## src/rtl/fetch_queue.sv

```systemverilog
// -----------------------------------------------------------------------------
// fetch_queue
//
// Circular instruction fetch queue between the fetch unit and decode.
// Entries hold a {pc, instr} pair and leave in strict push order.
//
// Parameters
//   DEPTH  number of entries (power of two, 2..16)
//   XLEN   width of the pc and instruction fields
//
// Ports
//   clk        clock, all state updates on the rising edge
//   reset      synchronous, active-high; clears pointers and count
//   flush      redirect; discards every stored entry
//   valid_in   fetch unit offers an entry
//   ready_in   queue can accept an entry (!full && !flush && !reset)
//   pc_in      pc of the offered entry
//   instr_in   instruction word of the offered entry
//   valid_out  head entry is presented to decode
//   ready_out  decode accepts the head entry
//   pc_out     pc of the head entry (don't-care while valid_out is 0)
//   instr_out  instruction of the head entry (don't-care while valid_out is 0)
//   count      number of stored entries
//   full       count == DEPTH
//   empty      count == 0
//
// Build option
//   FETCH_QUEUE_BYPASS_EN  when defined, an offer into an empty queue is shown
//                          to decode in the same cycle; if decode takes it,
//                          it is never written into storage.
// -----------------------------------------------------------------------------
module fetch_queue #(
   parameter int DEPTH = 4,
   parameter int XLEN  = 32
) (
   input  logic                       clk,
   input  logic                       reset,
   input  logic                       flush,
   input  logic                       valid_in,
   output logic                       ready_in,
   input  logic [XLEN-1:0]            pc_in,
   input  logic [XLEN-1:0]            instr_in,
   output logic                       valid_out,
   input  logic                       ready_out,
   output logic [XLEN-1:0]            pc_out,
   output logic [XLEN-1:0]            instr_out,
   output logic [$clog2(DEPTH+1)-1:0] count,
   output logic                       full,
   output logic                       empty
);

   localparam int PW = (DEPTH > 1) ? $clog2(DEPTH) : 1;
   localparam int CW = $clog2(DEPTH + 1);

   logic [XLEN-1:0] pc_mem    [DEPTH];
   logic [XLEN-1:0] instr_mem [DEPTH];

   logic [PW-1:0] wr_ptr;
   logic [PW-1:0] rd_ptr;
   logic [CW-1:0] count_q;

   logic empty_q;
   logic full_q;
   logic push;
   logic pop;

   function automatic logic [PW-1:0] next_ptr(input logic [PW-1:0] p);
      return (p == PW'(DEPTH - 1)) ? '0 : p + PW'(1);
   endfunction

   assign empty_q = (count_q == '0);
   assign full_q  = (count_q == CW'(DEPTH));

   // Status outputs read as the reset state for the whole reset cycle, even
   // before the clearing edge has been seen by the registers.
   assign count    = reset ? '0 : count_q;
   assign full     = full_q && !reset;
   assign empty    = empty_q || reset;

   // ready_in looks only at registered fullness plus flush/reset, so a pop
   // from a full queue frees a slot one cycle later.
   assign ready_in = !full_q && !flush && !reset;

`ifdef FETCH_QUEUE_BYPASS_EN
   logic bypass;

   assign bypass    = empty_q && valid_in && !flush && !reset;
   assign valid_out = (!empty_q || valid_in) && !flush && !reset;
   assign pc_out    = empty_q ? pc_in    : pc_mem[rd_ptr];
   assign instr_out = empty_q ? instr_in : instr_mem[rd_ptr];

   // A bypassed entry consumed by decode this cycle never touches storage.
   assign push = valid_in && ready_in && !(bypass && ready_out);
   assign pop  = !empty_q && valid_out && ready_out;
`else
   assign valid_out = !empty_q && !flush && !reset;
   assign pc_out    = pc_mem[rd_ptr];
   assign instr_out = instr_mem[rd_ptr];

   assign push = valid_in && ready_in;
   assign pop  = valid_out && ready_out;
`endif

   always_ff @(posedge clk) begin
      if (reset || flush) begin
         wr_ptr  <= '0;
         rd_ptr  <= '0;
         count_q <= '0;
      end else begin
         if (push) wr_ptr <= next_ptr(wr_ptr);
         if (pop)  rd_ptr <= next_ptr(rd_ptr);
         case ({push, pop})
            2'b10:   count_q <= count_q + CW'(1);
            2'b01:   count_q <= count_q - CW'(1);
            default: count_q <= count_q;
         endcase
      end
   end

   // Storage is intentionally not reset; only pointers/count define validity.
   always_ff @(posedge clk) begin
      if (push) begin
         pc_mem[wr_ptr]    <= pc_in;
         instr_mem[wr_ptr] <= instr_in;
      end
   end

endmodule
```

## config.mk

```make
export PLATFORM = asap7
export DESIGN_NAME = fetch_queue
export DESIGN_NICKNAME = d
export VERILOG_FILES = /design/src/rtl/fetch_queue.sv
export SDC_FILE = /design/constraint.sdc
export NUM_CORES = 1
export LEC_CHECK = 0
export BUFFER_PORTS_ARGS = -buffer_cell BUFx2_ASAP7_75t_R
export CORE_ASPECT_RATIO = 1.75
export CORE_MARGIN = 2
export CORE_UTILIZATION = 50
export CORNER = TC
export CTS_CLUSTER_SIZE = 12
export DETAILED_ROUTE_END_ITERATION = 7
export GPL_TIMING_DRIVEN = 0
export PLACE_DENSITY = 0.76
export SYNTH_ARGS = -nofsm -noshare
export SYNTH_HDL_FRONTEND = slang
export SYNTH_SLANG_ARGS = --single-unit
```

## constraint.sdc

```tcl
# times in ps, capacitances in fF
create_clock -name clk -period 590 [get_ports clk]
set_input_delay 88.5 -clock clk [delete_from_list [all_inputs] [get_ports clk]]
set_output_delay 88.5 -clock clk [all_outputs]
set_load 2 [all_outputs]
```

==> results of run 1 <==
-- stage by stage --
step / instances / util, % / setup slack [ps] / area, um2 / hold WS [ps]
2_1_floorplan: 1486 / - / 290 / 186 / 65.7
3_3_place_gp: 1810 / 55.4 / 235 / 201 / 67.1
3_5_place_dp: 1810 / 55.4 / 235 / 201 / 67.1
4_1_cts: 1839 / 57.7 / 135 / 210 / 15.9
5_1_grt: 1839 / 57.7 / 124 / 210 / 16.5
6_report: 1839 / 57.7 / 136 / 210 / 20.9
-- cells in the final DEF (no fill, tap or decap), drive strengths merged, types with 2 or more instances in the layout --
| cell type | synthesis | layout |
|---|---|---|
| NAND2 | 66 | 66 |
| AOI21 | 130 | 130 |
| OR3 | 5 | 5 |
| AND4 | 64 | 64 |
| INV | 200 | 201 |
| OA211 | 65 | 65 |
| NOR2 | 69 | 69 |
| OR4 | 64 | 64 |
| AND3 | 8 | 8 |
| AND2 | 8 | 8 |
| OR2 | 2 | 2 |
| DFFHQN | 265 | 265 |
| BUF | 143 | 309 |
| AO21 | 322 | 322 |
| OA21 | 68 | 68 |
| OAI21 | 2 | 2 |
-- worst paths after layout --
| check | from | end | slack, ps | cells past startpoint |
|---|---|---|---|---|
| min | instr_in[16] | instr_mem[2][16]$_DFFE_PP_ | 21 | 2 |
| max reg2reg | count_q[0]$_SDFFE_PP0P_ | pc_mem[3][22]$_DFFE_PP_ | 302 | 8 |
| min reg2reg | pc_mem[0][12]$_DFFE_PP_ | pc_mem[0][12]$_DFFE_PP_ | 67 | 2 |
| max | flop | pc_out[0] | 136 | 7 |
-- metal layers --
layer	up-vias	global-route usage (%)	wire length [um]
M1	5372	-	-
M2	7446	19.1	1490
M3	845	22.3	2420
M4	124	3.10	528
M5	0	2.63	165
M6	0	0	0
M7	-	0	0
-- critical path, stage by stage, from the launching register on --
cell      delay [ps]
DFFHQNx1          55
BUFx2             26
BUFx2             35
BUFx2             50
NAND2x1           13
OA211x2           37
AO21x1            29
BUFx2             26
-- logic make-up (layout without fill, tap and decap cells) --
family,Yosys count,after routing,synth area share [%]
flops,265,265,41.6
buf+inv,343,510,12.0
compound gates,589,589,31.6
simple gates,287,287,14.7
xor+xnor,2,2,0.173
-- cell type report --
| cell class | count | area (um2) | share of cell area [%] |
|---|---|---|---|
| buffer | 143 | 13.5 | 6.42 |
| sequential | 265 | 77.3 | 36.9 |
| clock buffer | 28 | 8.30 | 3.96 |
| multi-input combinational | 878 | 86.3 | 41.1 |
| inverter | 200 | 8.75 | 4.17 |
| clock inverter | 1 | 0.146 | 0.0695 |
| timing repair buffer | 138 | 10.1 | 4.80 |
| tap | 186 | 5.42 | 2.59 |
-- registers in the layout, summed over array words and instances (netlist names), named ones only --
signal     cells
instr_mem    128
count_q        3
pc_mem       128
rd_ptr         2
wr_ptr         2
-- power by group through the flow --
stage | registers (mW) | logic, mW | clock network, mW
after floorplan | 0.650 | 0.153 | 0
after global placement | 0.653 | 0.209 | 0
after detailed placement | 0.654 | 0.211 | 0
after CTS | 0.640 | 0.212 | 0.502
after global routing | 0.642 | 0.222 | 0.518
final | 0.640 | 0.210 | 0.500
==> summary.md, run 1 <==
| Metric | Value |
|---|---|
| Quantity of hold-fixing buffers added after cts | 0 |
| Part of the total power dissipated in combinational logic | 15.6% |
| Count of buffers from port buffering | 138 |
| Total CTS buffers | 26 |
| Post_cts resized | 0 |
| Post-detailed-placement half-perimeter wirelength | 3360 um |
| Initial core utilization | 51.1% |
| Total congestion overflow after global routing | 0 |
| Cell types with the largest area share after synthesis | DFFHQNx1, AO21x1, AOI21x1, INVx1, BUFx2 |
| Global placement routability congestion | 0.587 |
| Avg Vias per Cell | 7.50 |
| Setup crit end kind | output pin |
| Total Routing Usage GR | 9.81% |
| First-pass GRT wire length | 6900 um |
| Via count of the first global-routing pass | 12900 |
| Sink count of the clock tree | 265 |
| Crit start category | flop |
| Clock Power Share | 37.1% |
| DRC violation total after the first TritonRoute iteration | 223 |
| Maximum level of the CTS H-tree | 1 |
| Arr. time, crit path | 366 ps |
| Most common library cells after synthesis | AO21x1, DFFHQNx1, INVx1, AOI21x1, BUFx2 |
| Fraction of power consumed by sequential logic | 47.4% |
| Net count, final | 1721 |
| I/O pins | 140 |
| Maximum clock rate | 2200 MHz |
| Critical path start-end classification | flop to output pin |
| Standby leakage power | 207 nW |
| Routed wire length | 4600 um |
| Status | complete, no violations |
| Buffer levels on the longest clock path | 3 |
| Minimum period implied by the final worst setup slack | 454 ps |
| Clock Latency Late Sink | 94 ps |
| Slew at the pin closest to its max-slew limit | 90.5 ps |
| Area of the die | 548 um2 |
| Setup clock skew after layout | 9.51 ps |
| Most frequently used cell type in the post-synthesis netlist | AO21x1 |
| Synth Net Count | 1555 |
| Chip width | 18.6 um |
| Core outline area | 363 um2 |
| Cells after Synth | 1486 |
| Final total negative setup slack | 0 ps |
| Area Growth Syn to Fin | 12.9% |
| Chip Height | 29.5 um |
| Count of yosys warnings during synthesis | 1 |
| DR DRC count | 0 |
| Clock Root Buffer | BUFx8 |
| Share of synthesized registers carrying an async set or reset | 0% |
| Final antenna-violating net count | 0 |
| Max cap viols | 0 |
| Maximum number of pins on one net before global-route repair | 13 |
| Synthesized cell area | 186 um2 |
| CTS tree | done |
| Vias | 13800 |
| Cell type contributing the most total cell area after synthesis | DFFHQNx1 |
| Antenna cells | 0 |
| Int Power | 1.02 mW |
| Number of setup violations in the final report | 0 |
| Distinct cells, synth | 30 |
| Largest voltage drop on the vdd net | 0.00274 V |
| Synth Flop Type | DFFHQNx1 |
| Fraction of post-synthesis cell area in the top cell type by area | 41.6% |
| Number of core rows | 93 |
| Hold Path Class | input pin to flop |
| Power density over cell area | 6440 nW/um2 |
| Fraction of final layout cells with drive strength greater than 1 | 28.3% |
| Post-CTS setup-driven buffer insertion count | 0 |
| Per-instance average area after synthesis | 0.125 um2 |
| Reg clk slew, reported paths | 12 ps |
| Slew Viols, Final | 0 |
| Final count of hold timing violations | 0 |
| Highest fanout seen on the critical path | 10 |
| Max_slew headroom | 71.7% |
| Share of the yosys chip area belonging to registers | 41.6% |
| Synthesis-stage register bit count | 265 |
| Share of the cycle needed by the critical path after routing | 77.0% |
| Power, Total | 1.35 mW |
| Required time worst endpoint | 501 ps |
| Proportion of total power due to net switching | 24.7% |
| Total net switching power | 334 uW |
| RSZ-0062 raised after global routing | no |
| Total of fill cells in the finished design | 1981 |
| Wire per inst | 2.50 um |
| Total iterations of the first detailed-routing run | 4 |
No activity file was read; power rests on OpenSTA's default activity.
==> run 2: changes to the inputs <==
clock period = 435 ps   (was 590 ps; I/O delays follow)
==> run 2 against run 1 <==
Effect of this change: power up 36%; global-route usage up 0.063 points; first-iteration DRC count up 11%; register-to-register slack worse by 150 ps; routed wire length up 0.61%; critical path depth unchanged; largest cell class unchanged.
==> summary.md, run 2 (same netlist as run 1, synthesis figures left out) <==
| Metric | Value |
|---|---|
| Detailed-routed wire length on M4 | 504 um |
| Fraction of power consumed by sequential logic | 47.1% |
| Avg Vias per Cell | 7.36 |
| M4 capacity usage during global routing | 2.61% |
| Chip Height | 29.5 um |
| Hold Path Class | input pin to flop |
| Global routing M2 resource utilization | 19.6% |
| Total net switching power | 457 uW |
| DRC violation total after the first TritonRoute iteration | 248 |
| Clock Power Share | 36.9% |
| Most common cell after layout, fill and taps aside | AO21x1 |
| Utilization after layout | 59.0% |
| Total congestion overflow after global routing | 0 |
| Proportion of total power due to net switching | 24.8% |
| Top Registers | instr_mem (128), pc_mem (128), count_q (3) |
| Reg clk slew, reported paths | 13 ps |
| Maximum clock rate | 2350 MHz |
| Total Routing Usage GR | 9.88% |
| Total CTS buffers | 26 |
| Share of the cycle needed by the critical path after routing | 97.7% |
| Detail Route M3 WL | 2440 um |
| Minimum period implied by the final worst setup slack | 425 ps |
| DRT M2 WL | 1520 um |
| Crit start category | flop |
| Clock Latency Late Sink | 94 ps |
| DR DRC count | 0 |
| Core outline area | 363 um2 |
| Slew Viols, Final | 0 |
| Antenna cells | 0 |
| Global placement routability congestion | 0.587 |
| Status | complete, no violations |
| Worst reg-to-reg path cell count | 8 |
| Most used cells in the layout excluding fill and tap cells | AO21x1, BUFx2, DFFHQNx1, INVx1, AOI21x1 |
| Non-Filler Instances | 1903 |
| Slew at the pin closest to its max-slew limit | 94.6 ps |
| Net count, final | 1785 |
| Required time worst endpoint | 370 ps |
| Chip width | 18.6 um |
| Standby leakage power | 212 nW |
| Cell total after placement | 1810 |
| Count of cells along the worst hold path | 3 |
| Setup clock skew after layout | 9.76 ps |
| Max_slew headroom | 70.4% |
| Arr. time, crit path | 360 ps |
| Max cap viols | 0 |
| Fraction of final layout cells with drive strength greater than 1 | 31.0% |
| Sink count of the clock tree | 265 |
| Int Power | 1.39 mW |
| Critical path start-end classification | flop to output pin |
| Total iterations of the first detailed-routing run | 4 |
| Buffer levels on the longest clock path | 3 |
| Most Crowded Layer GR | M3 |
| Number of setup violations in the final report | 0 |
| Count of buffers from port buffering | 138 |
| Final count of hold timing violations | 0 |
| Global-route track usage on M3 | 22.7% |
| Part of the total power dissipated in combinational logic | 16.0% |
| First-pass GRT wire length | 6980 um |
| Maximum level of the CTS H-tree | 1 |
| Clock Root Buffer | BUFx8 |
| Setup crit end kind | output pin |
| Wire per inst | 2.43 um |
| Vias | 14000 |
| Via count of the first global-routing pass | 13100 |
| Number of core rows | 93 |
| CTS tree | done |
| Initial core utilization | 51.1% |
| Power density over cell area | 8590 nW/um2 |
| Area of the die | 548 um2 |
| I/O pins | 140 |
| Post-detailed-placement half-perimeter wirelength | 3360 um |
| Highest fanout seen on the critical path | 10 |
| Largest voltage drop on the vdd net | 0.00371 V |
| Maximum number of pins on one net before global-route repair | 13 |
| Final antenna-violating net count | 0 |
| Routed wire length | 4630 um |
| Area Growth Syn to Fin | 15.4% |
-- run 2: cell count changes in the layout (fill, tap and decap cells not counted) --
cell / before / now
BUFx2: 248 / 306
BUFx3: 8 / 14
-- run 2: power by group through the flow --
stage                     Clock [mW]  Combinational [mW]  Sequential (mW)
after floorplan                    0               0.207            0.882
after global placement             0               0.284            0.885
after detailed placement           0               0.287            0.887
after CTS                      0.680               0.298            0.868
after global routing           0.702               0.311            0.871
final                          0.679               0.295            0.868
-- run 2: worst max-delay path: stages (launching register included) --
cell      delay (ps)
DFFHQNx1          55
BUFx2             26
BUFx2             37
BUFx3             42
NAND2x1           12
OA211x2           36
AO21x1            29
BUFx2             26
-- run 2: final timing paths --
check | from | end | slack, ps
max reg2reg | count_q[0]$_SDFFE_PP0P_ | pc_mem[3][22]$_DFFE_PP_ | 148
min reg2reg | pc_mem[0][12]$_DFFE_PP_ | pc_mem[0][12]$_DFFE_PP_ | 67
min | reset | wr_ptr[1]$_SDFFE_PP0P_ | 4
max | flop | pc_out[0] | 10
-- run 2: cell type report --
class	instances	area (um2)
fillers	1971	149
multi-input cells	878	86.3
flip-flops and latches	265	77.3
repair buffers	202	14.7
plain buffers	143	13.5
inverters	200	8.75
clock buffers	28	8.30
well taps	186	5.42
clock inverters	1	0.146
-- run 2: what timing repair did --
| item | CTS | global route |
|---|---|---|
| setup endpoints to repair | 0 | 26 |
| setup buffers | 0 | 0 |
| hold endpoints to repair | 124 | 2 |
| resized for setup | 0 | 6 |
| hold buffers | 63 | 1 |
-- run 2: per-stage QoR --
stage          hold slack (ps)  cell area [um2]  total power, mW  worst slack, ps  setup TNS [ps]
6_report                  4.42              214             1.84             10.1               0
5_1_grt                   1.47              214             1.88           -0.197          -0.197
4_1_cts                  0.513              214             1.85             3.07               0
3_5_place_dp              67.1              201             1.17              103               0
3_3_place_gp              67.1              201             1.17              103               0
2_1_floorplan             65.7              186             1.09              158               0
-- run 2: metal layers --
layer | vias to the layer above | part of all wire, %
M7 | - | 0
M5 | 0 | 3.4
M6 | 0 | 0
M1 | 5500 | -
M2 | 7500 | 33
M4 | 118 | 11
M3 | 891 | 53
